===== src/rtl/street_tiles_pkg.sv =====
// Shared constants and types for the street-tile drawing path.
// The optional per-frame overlap counter is enabled by defining STREET_TILE_HITCOUNT_EN.
package street_tiles_pkg;

    localparam int NUM_TILES_DEF = 10;
    localparam int COLOR_W_DEF   = 8;
    localparam int SCREEN_W_DEF  = 640;
    localparam int SCREEN_H_DEF  = 480;

    typedef logic [3:0] tile_idx_t;

    typedef enum logic {
        IDLE = 1'b0,
        HIT  = 1'b1
    } collision_state_t;

endpackage


===== src/rtl/street_tile_mux_tile_priority_encoder.sv =====
// Combinational lowest-index-first encoder over the masked tile requests.
module tile_priority_encoder
    import street_tiles_pkg::*;
#(
    parameter int N = NUM_TILES_DEF
) (
    input  logic [N-1:0] req_i,
    output logic         valid_o,
    output tile_idx_t    idx_o
);

    // Scanning from the top down lets the lowest active index overwrite last.
    always_comb begin
        valid_o = |req_i;
        idx_o   = 4'd0;
        for (int i = N - 1; i >= 0; i--) begin
            idx_o = req_i[i] ? tile_idx_t'(i) : idx_o;
        end
    end

endmodule


===== src/rtl/street_tile_mux.sv =====
// Two-stage priority mux of street-tile pixels plus per-frame tile/player collision detect.
// Define STREET_TILE_HITCOUNT_EN to build the saturating overlapPixelCount counter.
module street_tile_mux
    import street_tiles_pkg::*;
#(
    parameter int NUM_TILES = NUM_TILES_DEF,
    parameter int COLOR_W   = COLOR_W_DEF,
    parameter int SCREEN_W  = SCREEN_W_DEF,
    parameter int SCREEN_H  = SCREEN_H_DEF
) (
    input  logic                           clk,
    input  logic                           reset,
    input  logic                           startOfFrame,
    input  logic [10:0]                    pixelX,
    input  logic [10:0]                    pixelY,
    input  logic [NUM_TILES-1:0]           drawingRequestVector,
    input  logic [NUM_TILES*COLOR_W-1:0]   RGBoutVector,
    input  logic                           playerDrawingRequest,
    output logic                           tileDrawingRequest,
    output logic [COLOR_W-1:0]             tileRGB,
    output logic [3:0]                     tileIndex,
    output logic                           tileCollision,
    output logic [3:0]                     collisionTileIndex,
    output logic [15:0]                    overlapPixelCount
);

    localparam logic [10:0] SCREEN_W_L = 11'(SCREEN_W);
    localparam logic [10:0] SCREEN_H_L = 11'(SCREEN_H);

    logic [NUM_TILES-1:0]         req_q;
    logic [NUM_TILES*COLOR_W-1:0] rgb_q;
    logic                         player_q;
    logic                         vis_q;

    logic [NUM_TILES-1:0]         masked_req;
    logic                         enc_valid;
    tile_idx_t                    enc_idx;
    logic [COLOR_W-1:0]           sel_rgb;
    logic                         overlap;

    logic                         tile_req_q;
    logic [COLOR_W-1:0]           tile_rgb_q;
    tile_idx_t                    tile_idx_q;

    collision_state_t             state_q, state_d, state_base;
    logic                         first_hit;
    logic                         collision_q;
    tile_idx_t                    coll_idx_q, coll_idx_d;

    // Stage 1: capture raw inputs and the on-screen flag.
    always_ff @(posedge clk) begin
        if (reset) begin
            req_q    <= '0;
            rgb_q    <= '0;
            player_q <= 1'b0;
            vis_q    <= 1'b0;
        end else begin
            req_q    <= drawingRequestVector;
            rgb_q    <= RGBoutVector;
            player_q <= playerDrawingRequest;
            vis_q    <= (pixelX < SCREEN_W_L) && (pixelY < SCREEN_H_L);
        end
    end

    assign masked_req = req_q & {NUM_TILES{vis_q}};
    assign overlap    = (|masked_req) && player_q;

    tile_priority_encoder #(.N(NUM_TILES)) u_enc (
        .req_i   (masked_req),
        .valid_o (enc_valid),
        .idx_o   (enc_idx)
    );

    // Color of the winning tile; zero when nothing is requesting.
    always_comb begin
        sel_rgb = '0;
        for (int i = 0; i < NUM_TILES; i++) begin
            sel_rgb = (enc_valid && (enc_idx == tile_idx_t'(i)))
                      ? rgb_q[i*COLOR_W +: COLOR_W] : sel_rgb;
        end
    end

    // Stage 2: registered draw outputs.
    always_ff @(posedge clk) begin
        if (reset) begin
            tile_req_q <= 1'b0;
            tile_rgb_q <= '0;
            tile_idx_q <= 4'd0;
        end else begin
            tile_req_q <= enc_valid;
            tile_rgb_q <= sel_rgb;
            tile_idx_q <= enc_valid ? enc_idx : 4'd0;
        end
    end

    // Collision FSM state register.
    always_ff @(posedge clk) begin
        if (reset) begin
            state_q <= IDLE;
        end else begin
            state_q <= state_d;
        end
    end

    // Next state: a frame start clears first, so a coincident overlap is the new frame's first hit.
    always_comb begin
        state_base = startOfFrame ? IDLE : state_q;
        case (state_base)
            IDLE:    state_d = overlap ? HIT : IDLE;
            HIT:     state_d = HIT;
            default: state_d = IDLE;
        endcase
    end

    // FSM outputs: first-hit strobe and the index to latch.
    always_comb begin
        case (state_base)
            IDLE:    first_hit = overlap;
            HIT:     first_hit = 1'b0;
            default: first_hit = 1'b0;
        endcase
        if (first_hit) begin
            coll_idx_d = enc_idx;
        end else if (startOfFrame) begin
            coll_idx_d = 4'd0;
        end else begin
            coll_idx_d = coll_idx_q;
        end
    end

    // Registered collision outputs, aligned with stage 2.
    always_ff @(posedge clk) begin
        if (reset) begin
            collision_q <= 1'b0;
            coll_idx_q  <= 4'd0;
        end else begin
            collision_q <= first_hit;
            coll_idx_q  <= coll_idx_d;
        end
    end

`ifdef STREET_TILE_HITCOUNT_EN
    logic [15:0] count_q, count_d;

    // Saturating overlap count, cleared at frame start before the current overlap is added.
    always_comb begin
        count_d = startOfFrame ? 16'd0 : count_q;
        if (overlap && (count_d != 16'hFFFF)) begin
            count_d = count_d + 16'd1;
        end else begin
            count_d = count_d;
        end
    end

    // Overlap counter register.
    always_ff @(posedge clk) begin
        if (reset) begin
            count_q <= 16'd0;
        end else begin
            count_q <= count_d;
        end
    end

    assign overlapPixelCount = count_q;
`else
    assign overlapPixelCount = 16'd0;
`endif

    assign tileDrawingRequest = tile_req_q;
    assign tileRGB            = tile_rgb_q;
    assign tileIndex          = tile_idx_q;
    assign tileCollision      = collision_q;
    assign collisionTileIndex = coll_idx_q;

endmodule

===== config.mk =====
export PLATFORM = asap7
export DESIGN_NAME = street_tile_mux
export DESIGN_NICKNAME = d
export VERILOG_FILES = /design/src/rtl/street_tiles_pkg.sv /design/src/rtl/street_tile_mux_tile_priority_encoder.sv /design/src/rtl/street_tile_mux.sv
export SDC_FILE = /design/constraint.sdc
export NUM_CORES = 1
export LEC_CHECK = 0
export ABC_AREA = 0
export ABC_CLOCK_PERIOD_IN_PS = 370
export BUFFER_PORTS_ARGS = -buffer_cell BUFx4_ASAP7_75t_R
export CAP_MARGIN = 25
export CORE_MARGIN = 2
export CORE_UTILIZATION = 25
export CORNER = TC
export DETAILED_ROUTE_END_ITERATION = 12
export GPL_TIMING_DRIVEN = 1
export PLACE_DENSITY = 0.5
export RECOVER_POWER = 25
export REMOVE_ABC_BUFFERS = 1
export SETUP_SLACK_MARGIN = 50.0
export SLEW_MARGIN = 5
export SYNTH_ARGS = -nofsm -noshare
export SYNTH_HDL_FRONTEND = slang
export SYNTH_SLANG_ARGS = --single-unit

===== constraint.sdc =====
# times in ps, capacitances in fF
create_clock -name clk -period 370 [get_ports clk]
set_input_delay 18.5 -clock clk [delete_from_list [all_inputs] [get_ports clk]]
set_output_delay 18.5 -clock clk [all_outputs]
set_load 5 [all_outputs]

=== After elaboration in Yosys (flattened, before gate mapping) ===
Index checks and enable logic that the tools add are counted.

* Order comparisons: 2
* Equality and inequality tests: 9
* Mux-type cells: 26
* Bitwise operators: 3
* Reduce and logical (&&, ||, !) cells: 16

{| class="wikitable"
|+ Operator list
! operator !! number
|-
| two-way mux 8 bit || 10
|-
| two-way mux 4 bit || 12
|-
| == test 4 x 3 -> 1 bit, second input constant || 4
|-
| logical AND 1 bit || 12
|-
| less-than comparator 11 x 10 -> 1 bit, second input constant || 1
|-
| less-than comparator 11 x 9 -> 1 bit, second input constant || 1
|-
| bitwise AND 10 bit || 1
|-
| OR reduction 10 bit || 1
|-
| == test 4 x 2 -> 1 bit, second input constant || 2
|-
| == test 4 bit, second input constant || 2
|-
| == test 4 x 1 -> 1 bit, second input constant || 1
|-
| logical NOT 4 bit || 1
|-
| case mux 1 bit (2 select lines) || 2
|-
| two-way mux 1 bit || 2
|-
| inverter 1 bit || 2
|-
| nonzero test 2 bit || 1
|-
| OR reduction 2 bit || 1
|}

* Register bits: 111
* Bits of input ports: 116
* Logic and storage cells: 66

=== Logic depth before layout (Yosys ltp) ===
Gate-level depths: netlist (run 1).

* Word-level depth: 23
* Mapped depth: 9
* Depth with buffers taken out: 8

=== Modules after synthesis ===
From an unflattened synthesis (run 1), not the netlist that was laid out.

* Cells, all modules: 424
* Area total of the unflattened synthesis: 61.294 sq um

{| class="wikitable"
|+ By module, submodules not included
! module !! instances !! cells each !! area an instance (sq um)
|-
| street_tile_mux || 1 || 402 || 59.545
|-
| tile_priority_encoder || 1 || 22 || 1.750
|}

=== Least setup slack after synthesis (run 1) ===
No wires, ideal clock.

* Kind: register -> register
* From: register req_q[0]
* To: register tile_rgb_q[3] (netlist: tileRGB[3])
* Library setup time: 21.6 ps
* Arrival: 305.5 ps
* Required time: 348.4 ps
* Path slack: 42.9 ps
* Cell stages (with the launch flop): 10
* Path buffers: 1
* Clock period less this slack: 327.1 ps
* Cell sequence: DFFHQNx1 -> NAND2x2 -> OR4x1 -> OR2x2 -> BUFx6f -> OA22x2 -> OA222x2 -> OA211x2 -> AO32x1 -> AOI21x1

* Longest elaborated chain between the ends: 14
* Elaborated cells between the ends (all ways): 33
* Those cells by class: eq/ne (9); mux (11); bitwise (1); reduce/logical (12)

{| class="wikitable"
|+ RTL lines
! item !! line !! text
|-
| from (decl) || street_tile_mux.sv:30 || <nowiki>logic [NUM_TILES-1:0] req_q;</nowiki>
|-
| from (signal assigned) || street_tile_mux.sv:58 || <nowiki>req_q <= drawingRequestVector;</nowiki>
|-
| bitwise AND 10 bit * || street_tile_mux.sv:65 || <nowiki>assign masked_req = req_q & {NUM_TILES{vis_q}};</nowiki>
|-
| two-way mux 4 bit || street_tile_mux_tile_priority_encoder.sv:17 || <nowiki>idx_o = req_i[i] ? tile_idx_t'(i) : idx_o;</nowiki>
|-
| logical NOT 4 bit || street_tile_mux.sv:78 || <nowiki>sel_rgb = (enc_valid && (enc_idx == tile_idx_t'(i)))</nowiki>
|-
| logical AND 1 bit || street_tile_mux.sv:78 ||
|-
| two-way mux 8 bit (9 in a row) || street_tile_mux.sv:79 || <nowiki>? rgb_q[i*COLOR_W +: COLOR_W] : sel_rgb;</nowiki>
|-
| two-way mux 8 bit * || street_tile_mux.sv:79 ||
|-
| to (signal assigned) || street_tile_mux.sv:91 || <nowiki>tile_rgb_q <= sel_rgb;</nowiki>
|-
| to (decl) || street_tile_mux.sv:42 || <nowiki>logic [COLOR_W-1:0] tile_rgb_q;</nowiki>
|}

Mark *: on every way between the ends. The rest lies on a longest branch, timed or not.
A chain may end at the register's enable or synchronous reset.

=== Final worst setup path (run 1) ===
* From: register req_q[5]
* To: register tile_rgb_q[3] (netlist: tileRGB[3])

* Longest elaborated chain between the ends: 19
* Elaborated cells between the ends (all ways): 38
* Those cells by class: eq/ne (9); mux (16); bitwise (1); reduce/logical (12)

{| class="wikitable"
|+ RTL lines
! item !! line
|-
| bitwise AND 10 bit * || street_tile_mux.sv:65
|-
| two-way mux 4 bit (6 in a row) || street_tile_mux_tile_priority_encoder.sv:17
|-
| logical NOT 4 bit || street_tile_mux.sv:78
|-
| logical AND 1 bit || street_tile_mux.sv:78
|-
| two-way mux 8 bit (9 in a row) || street_tile_mux.sv:79
|-
| two-way mux 8 bit * || street_tile_mux.sv:79
|}

Marks and branches as above.

==> flow_summary.html, run 1 <==
<table>
<tr><th>Metric</th><th>Value</th></tr>
<tr><th colspan="2">Logic synthesis</th></tr>
<tr><td>Fraction of the mapped netlist area in compound gates</td><td>between 10% and 20%</td></tr>
<tr><td>Cell count after synthesis</td><td>a little under 400</td></tr>
<tr><td>Synth top area cells</td><td>DFFHQNx1, AND2x2, BUFx2, OA222x2, OA21x2</td></tr>
<tr><td>Count of cell types in the netlist</td><td>31</td></tr>
<tr><td>Avg Cell Area, Syn</td><td>between 0.1 and 0.15 µm²</td></tr>
<tr><td>Seq cells post-synth</td><td>about 110</td></tr>
<tr><td>Xor/xnor share of the synthesized area</td><td>0%</td></tr>
<tr><td>Number of warning messages in the yosys log</td><td>1</td></tr>
<tr><td>Area share of and/or/nand/nor cells after synthesis</td><td>a little under a quarter</td></tr>
<tr><td>Area share of the largest cell type after synthesis</td><td>between 50 and 60%</td></tr>
<tr><td>Post-synthesis share of cell area spent on full adders, half adders and majority gates</td><td>0%</td></tr>
<tr><td>Largest family of logic cells by synthesized area</td><td>simple AND/OR/NAND/NOR gates</td></tr>
<tr><td>Netlist Area Pre-Place</td><td>slightly below 60 µm²</td></tr>
<tr><td>Portion of the post-synthesis area used by sequential elements</td><td>55.6%</td></tr>
<tr><td>Dominant cell type by area after synthesis</td><td>DFFHQNx1</td></tr>
<tr><th colspan="2">Setup path</th></tr>
<tr><td>Worst R2R Setup Slack</td><td>roughly 49 ps</td></tr>
<tr><td>Critical Path Fanout Max</td><td>8</td></tr>
<tr><td>Required time of the worst setup path</td><td>about 420 ps</td></tr>
<tr><td>Last element of the critical path</td><td>tileRGB[3]</td></tr>
<tr><td>Terminus of the critical flop-to-flop path</td><td>tileRGB[3]</td></tr>
<tr><td>Category of the worst setup path capture point</td><td>flop</td></tr>
<tr><td>Worst-case reg-to-reg path depth</td><td>8</td></tr>
<tr><td>Worst endpoint data arrival time</td><td>around 370 ps</td></tr>
<tr><td>Startpoint-to-endpoint class of the critical path</td><td>flop to flop</td></tr>
<tr><td>Crit. Startpoint</td><td>req_q[5]</td></tr>
<tr><td>Nature of the critical path startpoint</td><td>flop</td></tr>
<tr><td>Reg-to-reg startpoint</td><td>req_q[5]</td></tr>
<tr><th colspan="2">Layout</th></tr>
<tr><td>Fraction of final layout cells sized beyond drive strength 1</td><td>73.0%</td></tr>
<tr><td>Number of antenna cells inserted</td><td>0</td></tr>
<tr><td>Area growth from synthesis to final layout</td><td>65.1%</td></tr>
<tr><td>Post-layout instance count excluding filler cells</td><td>roughly 900</td></tr>
<tr><td>Fill cell instance count of the final layout</td><td>1,114</td></tr>
<tr><td>Most frequent cells in the layout</td><td>BUFx2, BUFx4, DFFHQNx1, AND2x2, INVx1</td></tr>
<tr><td>Number of nets in the final layout</td><td>903</td></tr>
<tr><td>Final design area excluding fillers</td><td>just under 100 µm²</td></tr>
<tr><td>Leading cell type in the layout, fill and taps excluded</td><td>BUFx2</td></tr>
<tr><th colspan="2">Global route</th></tr>
<tr><td>Pin count of the biggest net entering global routing</td><td>62</td></tr>
<tr><td>Wire length of the first global-routing pass</td><td>about 2200 µm</td></tr>
<tr><td>GR Overflow Total</td><td>0</td></tr>
<tr><td>Number of global-route vias before repair</td><td>about 4,200</td></tr>
<tr><td>Global routing usage summed across all routing layers</td><td>under 10%</td></tr>
<tr><th colspan="2">Clock network</th></tr>
<tr><td>Clock latency on the worst-skew pair</td><td>approximately 71 ps</td></tr>
<tr><td>Number of buffers inserted during clock tree synthesis</td><td>9</td></tr>
<tr><td>TritonCTS sink count</td><td>approximately 110</td></tr>
<tr><td>Clock-pin slew of the registers on the worst-case setup and hold paths</td><td>~37 ps</td></tr>
<tr><td>CTS root buffer</td><td>BUFx4</td></tr>
<tr><td>CTS tree</td><td>built</td></tr>
<tr><td>H-tree levels</td><td>3</td></tr>
<tr><td>Longest Clk Path Bufs</td><td>2</td></tr>
<tr><th colspan="2">Routing</th></tr>
<tr><td>WL final</td><td>1580 µm</td></tr>
<tr><td>Number of routed nets with antenna violations</td><td>0</td></tr>
<tr><td>DRC Markers</td><td>0</td></tr>
<tr><td>Initial DRC Count</td><td>between 80 and 90</td></tr>
<tr><td>First-pass DRT Iterations</td><td>3</td></tr>
<tr><td>Drt via density</td><td>approximately 5.3</td></tr>
<tr><td>Vias after detailed routing</td><td>4,767</td></tr>
<tr><td>Average wire per standard cell</td><td>around 1.8 µm</td></tr>
<tr><th colspan="2">Floorplanning</th></tr>
<tr><td>Initial Utilization</td><td>about a quarter</td></tr>
<tr><td>Die H</td><td>approximately 19 µm</td></tr>
<tr><td>Area enclosed by the die boundary</td><td>between 300 and 400 µm²</td></tr>
<tr><td>Floorplan die width</td><td>around 19 µm</td></tr>
<tr><td>Io pins</td><td>150</td></tr>
<tr><td>Number of rows in the core area</td><td>55</td></tr>
<tr><td>Std-Cell Core Area</td><td>roughly 230 µm²</td></tr>
<tr><th colspan="2">Worst hold path</th></tr>
<tr><td>Worst hold path class</td><td>input pin to flop</td></tr>
<tr><th colspan="2">Timing</th></tr>
<tr><td>Setup skew after layout</td><td>around 6.4 ps</td></tr>
<tr><td>Unrepaired setup endpoints after global routing</td><td>yes</td></tr>
<tr><td>Total of endpoints with negative setup slack in the final report</td><td>0</td></tr>
<tr><td>Slew Viols, Final</td><td>0</td></tr>
<tr><td>Crit path time final</td><td>~320 ps</td></tr>
<tr><td>Achievable frequency</td><td>just over 3000 MHz</td></tr>
<tr><td>Worst hold margin</td><td>-16.9 ps</td></tr>
<tr><td>Max transition margin</td><td>36.0%</td></tr>
<tr><td>Worst path setup slack after routing</td><td>slightly below 50 ps</td></tr>
<tr><td>Count of final hold-check violations</td><td>8</td></tr>
<tr><td>Worst-Margin Slew</td><td>around 200 ps</td></tr>
<tr><td>Final worst-path cycle share</td><td>between 80% and 90%</td></tr>
<tr><td>Sum of negative setup slack</td><td>0 ps</td></tr>
<tr><th colspan="2">Power and ir drop</th></tr>
<tr><td>Power density over the cells</td><td>between 7000 and 8000 mW/mm²</td></tr>
<tr><td>VDD IR max</td><td>approximately 2.4 mV</td></tr>
<tr><td>Pleak</td><td>93.6 nW</td></tr>
<tr><th colspan="2">Placement</th></tr>
<tr><td>Placer Congestion</td><td>0.516</td></tr>
<tr><td>Area after DPL</td><td>about 73 µm²</td></tr>
<tr><td>Number of port buffers</td><td>between 100 and 150</td></tr>
<tr><td>Setup WS pre-CTS</td><td>between 30 and 40 ps</td></tr>
<tr><td>Number of placed instances, taps included</td><td>approximately 610</td></tr>
<tr><td>Post-detailed-placement half-perimeter wirelength</td><td>1140 µm</td></tr>
<tr><th colspan="2">Run</th></tr>
<tr><td>Max Cap Violations</td><td>0</td></tr>
<tr><th colspan="2">Run status</th></tr>
<tr><td>Violated checks</td><td>hold timing</td></tr>
<tr><td>Status</td><td>complete, but fails checks</td></tr>
</table>
-- through the flow --
step | util (%) | power (mW) | hold slack, ps
2_1_floorplan | - | 0.417 | 13.2
3_3_place_gp | 32.3 | 0.451 | 49.2
3_5_place_dp | 32.3 | 0.451 | 49.2
4_1_cts | 38.0 | 0.708 | -33.7
5_1_grt | 42.7 | 0.750 | -20.5
6_report | 42.7 | 0.729 | -16.9
-- what timing repair did --
action | in CTS | in global routing
setup endpoints to repair | 6 | 6
endpoints found under the hold margin | 103 | 71
hold buffers | 128 | 140
setup buffers | 4 | 3
cloned | 0 | 0
resized for setup | 6 | 4
pin swaps | 5 | 4
-- Yosys cell counts --
| library cell | number |
|---|---|
| OR3x1 | 12 |
| AO21x1 | 11 |
| NAND2x2 | 1 |
| AOI21x1 | 5 |
| AOI221x1 | 2 |
| OR5x1 | 1 |
| NOR2x1 | 12 |
| BUFx2 | 29 |
| OA211x2 | 6 |
| OAI22x1 | 4 |
| AO22x1 | 1 |
| OR2x2 | 13 |
| OA222x2 | 11 |
| AND2x2 | 97 |
| NAND2x1 | 4 |
| NOR3x1 | 1 |
| INVx1 | 27 |
| DFFHQNx1 | 111 |
| TIELOx1 | 1 |
| AO32x1 | 3 |
| AO211x2 | 1 |
| BUFx3 | 2 |
| NOR2x2 | 1 |
| AO221x1 | 1 |
| OR4x1 | 3 |
| AND4x1 | 1 |
| AND3x1 | 3 |
| BUFx6f | 1 |
| AO222x2 | 1 |
| OA22x2 | 8 |
| OA21x2 | 15 |
-- final cells by class --
cell class                 count  area, µm²  area share [%]
tap                          110       3.21            3.34
clock buffer                  11       1.79            1.86
sequential                   111       32.4            33.7
inverter                      27       1.18            1.23
timing repair buffer         404       33.3            34.6
tie                           16      0.700           0.728
clock inverter                 5       1.08            1.12
multi-input combinational    218       22.6            23.5
-- flip-flops by register name, summed over array words and instances, names as in the netlist --
signal              flops
tileIndex               4
req_q                  10
collisionTileIndex      4
vis_q                   1
state_q                 1
player_q                1
tileRGB                 8
tileCollision           1
rgb_q                  80
tileDrawingRequest      1
-- report_power, final --
part           leakage, nW  switching [mW]  internal (mW)
clock network         3.46           0.135          0.110
registers             25.2         0.00534          0.362
logic                 65.0          0.0370         0.0797
total                 93.6           0.177          0.552
-- worst min-delay path by stage --
stage	to	startpoint	depth (start not counted)
2_1_floorplan	tileRGB[1]	reset	1
3_3_place_gp	req_q[9]	drawingRequestVector[9]	2
3_5_place_dp	rgb_q[78]	RGBoutVector[78]	2
4_1_cts	rgb_q[44]	RGBoutVector[44]	2
5_1_grt	tileRGB[5]	reset	2
6_report	tileRGB[5]	reset	2
-- worst max-delay path, stage by stage, from the launching register on --
cell      delay, ps
DFFHQNx1         70
NAND2x1          13
OR4x1            44
OR2x6            34
OA22x2           28
OA222x2          30
OA211x2          39
AO32x1           31
AOI21x1          12
-- metal layers --
layer / up-vias / routed length (µm) / global-route usage, %
M5: 0 / 114 / 2.84
M6: 0 / 0 / 0
M4: 77 / 130 / 2.79
M7: - / 0 / 0
M2: 2435 / 616 / 9.88
M1: 2054 / - / -
M3: 201 / 717 / 8.80
-- logic make-up (layout without fill, tap and decap cells) --
| family | after synthesis | count (layout) |
|---|---|---|
| AOI/OAI and AO/OA | 69 | 69 |
| buffers and inverters | 59 | 447 |
| DFF | 111 | 111 |
| other | 1 | 16 |
| and+or+nand+nor | 149 | 149 |
Note: power is estimated with default switching activity, not from simulation.
==> run 2: changes to the inputs <==
--- a/config.mk
+++ b/config.mk
@@ -6,7 +6,7 @@
 export NUM_CORES = 1
 export LEC_CHECK = 0
 export ABC_AREA = 0
-export ABC_CLOCK_PERIOD_IN_PS = 370
+export ABC_CLOCK_PERIOD_IN_PS = 270
 export BUFFER_PORTS_ARGS = -buffer_cell BUFx4_ASAP7_75t_R
 export CAP_MARGIN = 25
 export CORE_MARGIN = 2
@@ -14,11 +14,11 @@
 export CORNER = TC
 export DETAILED_ROUTE_END_ITERATION = 12
 export GPL_TIMING_DRIVEN = 1
-export PLACE_DENSITY = 0.5
+export PLACE_DENSITY = 0.51
 export RECOVER_POWER = 25
 export REMOVE_ABC_BUFFERS = 1
 export SETUP_SLACK_MARGIN = 50.0
-export SLEW_MARGIN = 5
+export SLEW_MARGIN = 10
 export SYNTH_ARGS = -nofsm -noshare
 export SYNTH_HDL_FRONTEND = slang
 export SYNTH_SLANG_ARGS = --single-unit
==> constraint.sdc (replaced) <==
# times in ps, capacitances in fF
create_clock -name clk -period 270 [get_ports clk]
set_input_delay 13.5 -clock clk [delete_from_list [all_inputs] [get_ports clk]]
set_output_delay 13.5 -clock clk [all_outputs]
set_load 5 [all_outputs]
==> run 2 against run 1 <==
Against the previous run:
- sequential share of layout area fell by 0.55 points
- highest routed layer unchanged
- clock-buffer cell count increased by 2
- critical path type unchanged
- first-iteration DRC count down 33%
- routed wire length down 1.9%
- utilization rose by 0.69 points
- via count rose by 1.5%
- fmax up 3.4%
- critical path depth increased by 1
- the flow finishes with violations (hold timing, setup timing)
- flip-flop and latch count did not move
- worst setup slack lost 90 ps
- die area is the same
- final area increased by 1.6%
- largest cell class unchanged
==> flow_summary.html, run 2 (synthesized netlist as in run 1, its figures left out) <==
<table>
<tr><th>Metric</th><th>Value</th></tr>
<tr><th colspan="2">Clock network</th></tr>
<tr><td>Number of buffers inserted during clock tree synthesis</td><td>9</td></tr>
<tr><td>Clock-pin slew of the registers on the worst-case setup and hold paths</td><td>around 32 ps</td></tr>
<tr><td>TritonCTS sink count</td><td>between 100 and 150</td></tr>
<tr><td>H-tree levels</td><td>3</td></tr>
<tr><td>Longest Clk Path Bufs</td><td>2</td></tr>
<tr><td>CTS root buffer</td><td>BUFx4</td></tr>
<tr><td>CTS tree</td><td>built</td></tr>
<tr><td>Clock latency on the worst-skew pair</td><td>about 67 ps</td></tr>
<tr><th colspan="2">Layout</th></tr>
<tr><td>Fraction of final layout cells sized beyond drive strength 1</td><td>between 70 and 80%</td></tr>
<tr><td>Number of flip-flops under the largest register name</td><td>80</td></tr>
<tr><td>Post-layout util</td><td>43.4%</td></tr>
<tr><td>Leading cell type in the layout, fill and taps excluded</td><td>BUFx2</td></tr>
<tr><td>Most frequent cells in the layout</td><td>BUFx2, BUFx4, DFFHQNx1, AND2x2, BUFx3</td></tr>
<tr><td>Number of antenna cells inserted</td><td>0</td></tr>
<tr><td>Area growth from synthesis to final layout</td><td>67.8%</td></tr>
<tr><td>Top reg by flops</td><td>rgb_q</td></tr>
<tr><td>Number of nets in the final layout</td><td>roughly 930</td></tr>
<tr><td>Post-layout instance count excluding filler cells</td><td>932</td></tr>
<tr><th colspan="2">Setup path</th></tr>
<tr><td>Required time of the worst setup path</td><td>323 ps</td></tr>
<tr><td>Largest stage delay on the critical path</td><td>between 50 and 60 ps</td></tr>
<tr><td>Reg-to-reg startpoint</td><td>req_q[6]</td></tr>
<tr><td>Startpoint-to-endpoint class of the critical path</td><td>flop to flop</td></tr>
<tr><td>Category of the worst setup path capture point</td><td>flop</td></tr>
<tr><td>Worst endpoint data arrival time</td><td>between 300 and 400 ps</td></tr>
<tr><td>Cell family with most CP delay</td><td>compound AO/OA/AOI/OAI gates</td></tr>
<tr><td>Worst R2R Setup Slack</td><td>-41 ps</td></tr>
<tr><td>Nature of the critical path startpoint</td><td>flop</td></tr>
<tr><td>Most common cell type on the critical path</td><td>OA21x2</td></tr>
<tr><td>Critical Path Fanout Max</td><td>6</td></tr>
<tr><td>Worst-path cell chain</td><td>AND2x2 -&gt; OR4x1 -&gt; OR2x2 -&gt; BUFx6f -&gt; OA21x2 -&gt; OA222x2 -&gt; OA21x2 -&gt; OA211x2 -&gt; OAI22x1</td></tr>
<tr><td>CP bufs+invs</td><td>1</td></tr>
<tr><td>Worst-case reg-to-reg path depth</td><td>9</td></tr>
<tr><td>Slowest cell on the critical path</td><td>DFFHQNx1</td></tr>
<tr><td>Terminus of the critical flop-to-flop path</td><td>tileRGB[0]</td></tr>
<tr><th colspan="2">Timing</th></tr>
<tr><td>Final worst-path cycle share</td><td>115%</td></tr>
<tr><td>Achievable frequency</td><td>3220 MHz</td></tr>
<tr><td>Count of final hold-check violations</td><td>10</td></tr>
<tr><td>Setup skew after layout</td><td>about 4.3 ps</td></tr>
<tr><td>Crit path time final</td><td>311 ps</td></tr>
<tr><td>Worst path setup slack after routing</td><td>-40.6 ps</td></tr>
<tr><td>Max transition margin</td><td>about half</td></tr>
<tr><td>Worst hold margin</td><td>-25.0 ps</td></tr>
<tr><td>Unrepaired setup endpoints after global routing</td><td>yes</td></tr>
<tr><td>Worst-Margin Slew</td><td>160 ps</td></tr>
<tr><td>Total of endpoints with negative setup slack in the final report</td><td>12</td></tr>
<tr><td>Slew Viols, Final</td><td>0</td></tr>
<tr><th colspan="2">Routing</th></tr>
<tr><td>Drt via density</td><td>just over 5</td></tr>
<tr><td>First-pass DRT Iterations</td><td>2</td></tr>
<tr><td>DRC Markers</td><td>0</td></tr>
<tr><td>Average wire per standard cell</td><td>1.66 µm</td></tr>
<tr><td>Vias after detailed routing</td><td>4,839</td></tr>
<tr><td>Routed length on M4</td><td>122 µm</td></tr>
<tr><td>Sum of routed wire segments on M2</td><td>roughly 630 µm</td></tr>
<tr><td>Initial DRC Count</td><td>60</td></tr>
<tr><td>Number of routed nets with antenna violations</td><td>0</td></tr>
<tr><td>Detail Route M3 WL</td><td>roughly 690 µm</td></tr>
<tr><td>WL final</td><td>around 1500 µm</td></tr>
<tr><th colspan="2">Global route</th></tr>
<tr><td>Number of global-route vias before repair</td><td>between 4,000 and 5,000</td></tr>
<tr><td>GR Overflow Total</td><td>0</td></tr>
<tr><td>Wire length of the first global-routing pass</td><td>~2200 µm</td></tr>
<tr><td>Pin count of the biggest net entering global routing</td><td>48</td></tr>
<tr><td>Global routing usage summed across all routing layers</td><td>between 4 and 5%</td></tr>
<tr><th colspan="2">Power and ir drop</th></tr>
<tr><td>Design internal power</td><td>slightly above 0.7 mW</td></tr>
<tr><td>Net switching power figure</td><td>0.215 mW</td></tr>
<tr><td>Combinational power share</td><td>17.6%</td></tr>
<tr><td>Seq pwr share</td><td>between 50% and 60%</td></tr>
<tr><td>Portion of total power attributed to the clock network</td><td>~29%</td></tr>
<tr><td>VDD IR max</td><td>approximately 2.7 mV</td></tr>
<tr><td>Proportion of total power due to net switching</td><td>approximately 23%</td></tr>
<tr><td>Power density over the cells</td><td>approximately 9700 mW/mm²</td></tr>
<tr><td>Overall Power</td><td>0.943 mW</td></tr>
<tr><td>Pleak</td><td>approximately 97 nW</td></tr>
<tr><th colspan="2">Worst hold path</th></tr>
<tr><td>Startpoint of the tightest hold check path</td><td>reset</td></tr>
<tr><td>Worst hold path class</td><td>input pin to flop</td></tr>
<tr><td>Cell depth of the worst hold path</td><td>2</td></tr>
<tr><td>Destination of the worst hold path</td><td>tileRGB[4]</td></tr>
<tr><th colspan="2">Floorplanning</th></tr>
<tr><td>Std-Cell Core Area</td><td>approximately 230 µm²</td></tr>
<tr><td>Area enclosed by the die boundary</td><td>approximately 370 µm²</td></tr>
<tr><td>Io pins</td><td>150</td></tr>
<tr><td>Number of rows in the core area</td><td>55</td></tr>
<tr><td>Die H</td><td>~19 µm</td></tr>
<tr><td>Initial Utilization</td><td>approximately 26%</td></tr>
<tr><td>Floorplan die width</td><td>19.3 µm</td></tr>
<tr><th colspan="2">Placement</th></tr>
<tr><td>Post-detailed-placement half-perimeter wirelength</td><td>1210 µm</td></tr>
<tr><td>Number of placed instances, taps included</td><td>roughly 640</td></tr>
<tr><td>Placer Congestion</td><td>between 0.5 and 0.6</td></tr>
<tr><td>Setup WS pre-CTS</td><td>-43.7 ps</td></tr>
<tr><td>Number of port buffers</td><td>~120</td></tr>
<tr><th colspan="2">Run status</th></tr>
<tr><td>Violated checks</td><td>hold timing, setup timing</td></tr>
<tr><td>Status</td><td>complete, but fails checks</td></tr>
<tr><th colspan="2">Run</th></tr>
<tr><td>Max Cap Violations</td><td>0</td></tr>
</table>
## run 2: how the worst max path moves through the flow
stage	start	depth (start not counted)	end
6_report	req_q[6]	9	tileRGB[0]
5_1_grt	req_q[0]	9	tileRGB[0]
2_1_floorplan	vis_q	7	tileRGB[3]
3_3_place_gp	req_q[1]	8	tileRGB[3]
4_1_cts	req_q[6]	8	tileRGB[3]
3_5_place_dp	req_q[1]	9	tileRGB[0]
## run 2: area by class of cell
cell class                      instances  area (µm²)
Tie cell                               16       0.700
Timing Repair Buffer                  434        35.8
Clock buffer                           13        1.62
Fill cell                            1144         128
Tap cell                              110        3.21
Sequential cell                       111        32.4
Multi-Input combinational cell        218        22.5
Inverter                               27        1.20
Clock inverter                          3       0.277
## run 2: layer usage
metal / GRT usage [%] / vias to the layer above / part of all wire (%)
M4: 2.56 / 83 / 7.9
M3: 8.56 / 212 / 45
M1: - / 2114 / -
M5: 2.70 / 0 / 6.6
M6: 0 / 0 / 0
M7: 0 / - / 0
M2: 9.86 / 2430 / 41
## run 2: power groups by stage
stage	Clock (mW)	Combinational (mW)	Sequential [mW]
after floorplan	0	0.0484	0.523
after global placement	0	0.0988	0.525
after detailed placement	0	0.0993	0.525
after CTS	0.276	0.133	0.505
after global routing	0.289	0.174	0.506
final	0.272	0.166	0.505
## run 2: timing repair
item | CTS | global route
resized for setup | 8 | 0
endpoints found under the setup margin | 17 | 17
hold buffers | 133 | 140
endpoints found under the hold margin | 106 | 72
setup buffers | 2 | 2
pin swaps | 27 | 16
## run 2: through the flow
stage          setup TNS (ps)  instance area, µm²
6_report                 -279                97.7
5_1_grt                  -404                97.7
4_1_cts                  -273                87.4
3_5_place_dp             -318                75.3
3_3_place_gp             -287                75.3
2_1_floorplan            -345                56.5
==> run 3: changes to the inputs <==
--- a/config.mk
+++ b/config.mk
@@ -14,6 +14,7 @@
 export CORNER = TC
 export DETAILED_ROUTE_END_ITERATION = 12
 export GPL_TIMING_DRIVEN = 1
+export MAX_ROUTING_LAYER = M5
 export PLACE_DENSITY = 0.51
 export RECOVER_POWER = 25
 export REMOVE_ABC_BUFFERS = 1
==> run 3 against run 2 <==
Against the previous run:
- the flow still finishes with violations (hold timing, setup timing)
- final area grew 1.1%
- first-iteration DRC count shrank 10%
- hold slack lost 1.9 ps
- die area is the same
- critical path depth shrank 2
- via count grew 1.1%
- global-route usage grew 1.6 points
==> flow_summary.html, run 3 (synthesized netlist as in run 1, its figures left out) <==
<table>
<tr><th>Metric</th><th>Value</th></tr>
<tr><th colspan="2">Floorplanning</th></tr>
<tr><td>Area enclosed by the die boundary</td><td>~370 µm²</td></tr>
<tr><td>Die H</td><td>approximately 19 µm</td></tr>
<tr><td>Initial Utilization</td><td>about 26%</td></tr>
<tr><td>Io pins</td><td>150</td></tr>
<tr><td>Number of rows in the core area</td><td>55</td></tr>
<tr><td>Floorplan die width</td><td>a little under 20 µm</td></tr>
<tr><td>Std-Cell Core Area</td><td>between 200 and 250 µm²</td></tr>
<tr><th colspan="2">Timing</th></tr>
<tr><td>Slew Viols, Final</td><td>0</td></tr>
<tr><td>Worst hold margin</td><td>-26.9 ps</td></tr>
<tr><td>Crit path time final</td><td>about 310 ps</td></tr>
<tr><td>Final worst-path cycle share</td><td>115%</td></tr>
<tr><td>Unrepaired setup endpoints after global routing</td><td>yes</td></tr>
<tr><td>Max transition margin</td><td>between 50% and 60%</td></tr>
<tr><td>Total of endpoints with negative setup slack in the final report</td><td>11</td></tr>
<tr><td>Worst-Margin Slew</td><td>~160 ps</td></tr>
<tr><td>Setup skew after layout</td><td>~5.5 ps</td></tr>
<tr><td>Achievable frequency</td><td>roughly 3200 MHz</td></tr>
<tr><td>Worst path setup slack after routing</td><td>-41.1 ps</td></tr>
<tr><td>Count of final hold-check violations</td><td>10</td></tr>
<tr><th colspan="2">Layout</th></tr>
<tr><td>Number of nets in the final layout</td><td>approximately 940</td></tr>
<tr><td>Fill cell instance count of the final layout</td><td>approximately 1,100</td></tr>
<tr><td>Top reg by flops</td><td>rgb_q</td></tr>
<tr><td>Most frequent cells in the layout</td><td>BUFx2, BUFx4, DFFHQNx1, AND2x2, BUFx3</td></tr>
<tr><td>Area taken by multi-input logic gates</td><td>about 23 µm²</td></tr>
<tr><td>Area growth from synthesis to final layout</td><td>69.8%</td></tr>
<tr><td>Number of flip-flops under the largest register name</td><td>80</td></tr>
<tr><td>Fraction of final layout cells sized beyond drive strength 1</td><td>approximately three quarters</td></tr>
<tr><td>Post-layout instance count excluding filler cells</td><td>940</td></tr>
<tr><td>Number of antenna cells inserted</td><td>0</td></tr>
<tr><td>Leading cell type in the layout, fill and taps excluded</td><td>BUFx2</td></tr>
<tr><td>Register area</td><td>between 30 and 40 µm²</td></tr>
<tr><th colspan="2">Placement</th></tr>
<tr><td>Post-detailed-placement half-perimeter wirelength</td><td>roughly 1200 µm</td></tr>
<tr><td>Number of placed instances, taps included</td><td>roughly 640</td></tr>
<tr><td>Placer Congestion</td><td>0.603</td></tr>
<tr><td>Number of port buffers</td><td>roughly 120</td></tr>
<tr><th colspan="2">Power and ir drop</th></tr>
<tr><td>VDD IR max</td><td>approximately 3 mV</td></tr>
<tr><td>Pleak</td><td>98.1 nW</td></tr>
<tr><td>Power density over the cells</td><td>approximately 9700 mW/mm²</td></tr>
<tr><th colspan="2">Setup path</th></tr>
<tr><td>Worst endpoint data arrival time</td><td>roughly 360 ps</td></tr>
<tr><td>Critical Path Fanout Max</td><td>7</td></tr>
<tr><td>Largest stage delay on the critical path</td><td>a little over 60 ps</td></tr>
<tr><td>Most common cell type on the critical path</td><td>OR3x1</td></tr>
<tr><td>Nature of the critical path startpoint</td><td>flop</td></tr>
<tr><td>Worst-case reg-to-reg path depth</td><td>7</td></tr>
<tr><td>CP Depth</td><td>7</td></tr>
<tr><td>Cell family with most CP delay</td><td>simple AND/OR/NAND/NOR gates</td></tr>
<tr><td>Worst-path cell chain</td><td>AND2x2 -&gt; OR3x1 -&gt; BUFx3 -&gt; OR3x1 -&gt; OA211x2 -&gt; AO32x1 -&gt; AOI21x1</td></tr>
<tr><td>Slowest cell on the critical path</td><td>DFFHQNx1</td></tr>
<tr><td>CP bufs+invs</td><td>1</td></tr>
<tr><td>Category of the worst setup path capture point</td><td>flop</td></tr>
<tr><td>Required time of the worst setup path</td><td>approximately 320 ps</td></tr>
<tr><td>Startpoint-to-endpoint class of the critical path</td><td>flop to flop</td></tr>
<tr><th colspan="2">Clock network</th></tr>
<tr><td>Number of buffers inserted during clock tree synthesis</td><td>9</td></tr>
<tr><td>Clock-pin slew of the registers on the worst-case setup and hold paths</td><td>~34 ps</td></tr>
<tr><td>CTS tree</td><td>built</td></tr>
<tr><td>CTS root buffer</td><td>BUFx4</td></tr>
<tr><td>Clock latency on the worst-skew pair</td><td>70 ps</td></tr>
<tr><td>H-tree levels</td><td>3</td></tr>
<tr><td>Longest Clk Path Bufs</td><td>2</td></tr>
<tr><td>TritonCTS sink count</td><td>approximately 110</td></tr>
<tr><th colspan="2">Routing</th></tr>
<tr><td>First-pass DRT Iterations</td><td>4</td></tr>
<tr><td>Number of routed nets with antenna violations</td><td>0</td></tr>
<tr><td>Vias after detailed routing</td><td>about 5,000</td></tr>
<tr><td>Initial DRC Count</td><td>54</td></tr>
<tr><td>Drt via density</td><td>approximately 5.2</td></tr>
<tr><td>WL final</td><td>~1600 µm</td></tr>
<tr><td>Average wire per standard cell</td><td>approximately 1.7 µm</td></tr>
<tr><td>DRC Markers</td><td>0</td></tr>
<tr><th colspan="2">Worst hold path</th></tr>
<tr><td>Worst hold path class</td><td>input pin to flop</td></tr>
<tr><td>Cell depth of the worst hold path</td><td>2</td></tr>
<tr><th colspan="2">Global route</th></tr>
<tr><td>Number of global-route vias before repair</td><td>approximately 4,500</td></tr>
<tr><td>Pin count of the biggest net entering global routing</td><td>48</td></tr>
<tr><td>Wire length of the first global-routing pass</td><td>~2200 µm</td></tr>
<tr><td>GR Overflow Total</td><td>0</td></tr>
<tr><td>Global routing usage summed across all routing layers</td><td>under 10%</td></tr>
<tr><th colspan="2">Run status</th></tr>
<tr><td>Status</td><td>complete, but fails checks</td></tr>
<tr><td>Violated checks</td><td>hold timing, setup timing</td></tr>
<tr><th colspan="2">Run</th></tr>
<tr><td>Max Cap Violations</td><td>0</td></tr>
</table>
-- run 3: through the flow --
step / setup slack (ps) / cell area (µm²) / total power, mW / util (%) / TNS [ps]
5_1_grt: -46.0 / 98.9 / 0.983 / 43.9 / -383
2_1_floorplan: -66.5 / 56.5 / 0.571 / - / -345
6_report: -41.1 / 98.9 / 0.956 / 43.9 / -289
3_5_place_dp: -45.3 / 75.3 / 0.624 / 33.4 / -329
3_3_place_gp: -39.8 / 75.3 / 0.624 / 33.4 / -287
4_1_cts: -38.1 / 87.8 / 0.925 / 38.9 / -290
-- run 3: metal layers --
layer / routed length, µm / GRT usage, % / vias up
M7: 0 / - / -
M6: 0 / - / 0
M4: 127 / 2.52 / 81
M5: 118 / 2.98 / 0
M1: - / - / 2130
M3: 686 / 8.68 / 221
M2: 626 / 10.0 / 2461
-- run 3: final timing paths --
check	endpoint	from	slack, ps
max	tileRGB[3]	req_q[3]	-41
min	tileRGB[4]	reset	-27
max reg2reg	tileRGB[3]	req_q[3]	-41
min reg2reg	collisionTileIndex[2]	collisionTileIndex[2]	51
-- run 3: cell type report --
cell class | count | share of cell area, %
tap | 110 | 3.24
sequential | 111 | 32.7
tie | 16 | 0.708
multi-input combinational | 218 | 22.8
timing repair buffer | 442 | 36.8
clock buffer | 11 | 1.45
inverter | 27 | 1.21
clock inverter | 5 | 0.988
-- run 3: what timing repair did --
action / CTS / global route
pin swaps: 24 / 14
gates resized for setup: 6 / 2
cloned: 0 / 0
hold endpoints to repair: 106 / 62
hold buffers: 132 / 150
setup endpoints to repair: 17 / 17
setup buffers: 2 / 1
-- run 3: power breakdown --
| group | total, mW | internal, mW | switching (mW) |
|---|---|---|---|
| Sequential | 0.505 | 0.496 | 0.00832 |
| Clock | 0.283 | 0.114 | 0.169 |
| Combinational | 0.168 | 0.115 | 0.0527 |
| Total | 0.956 | 0.725 | 0.230 |
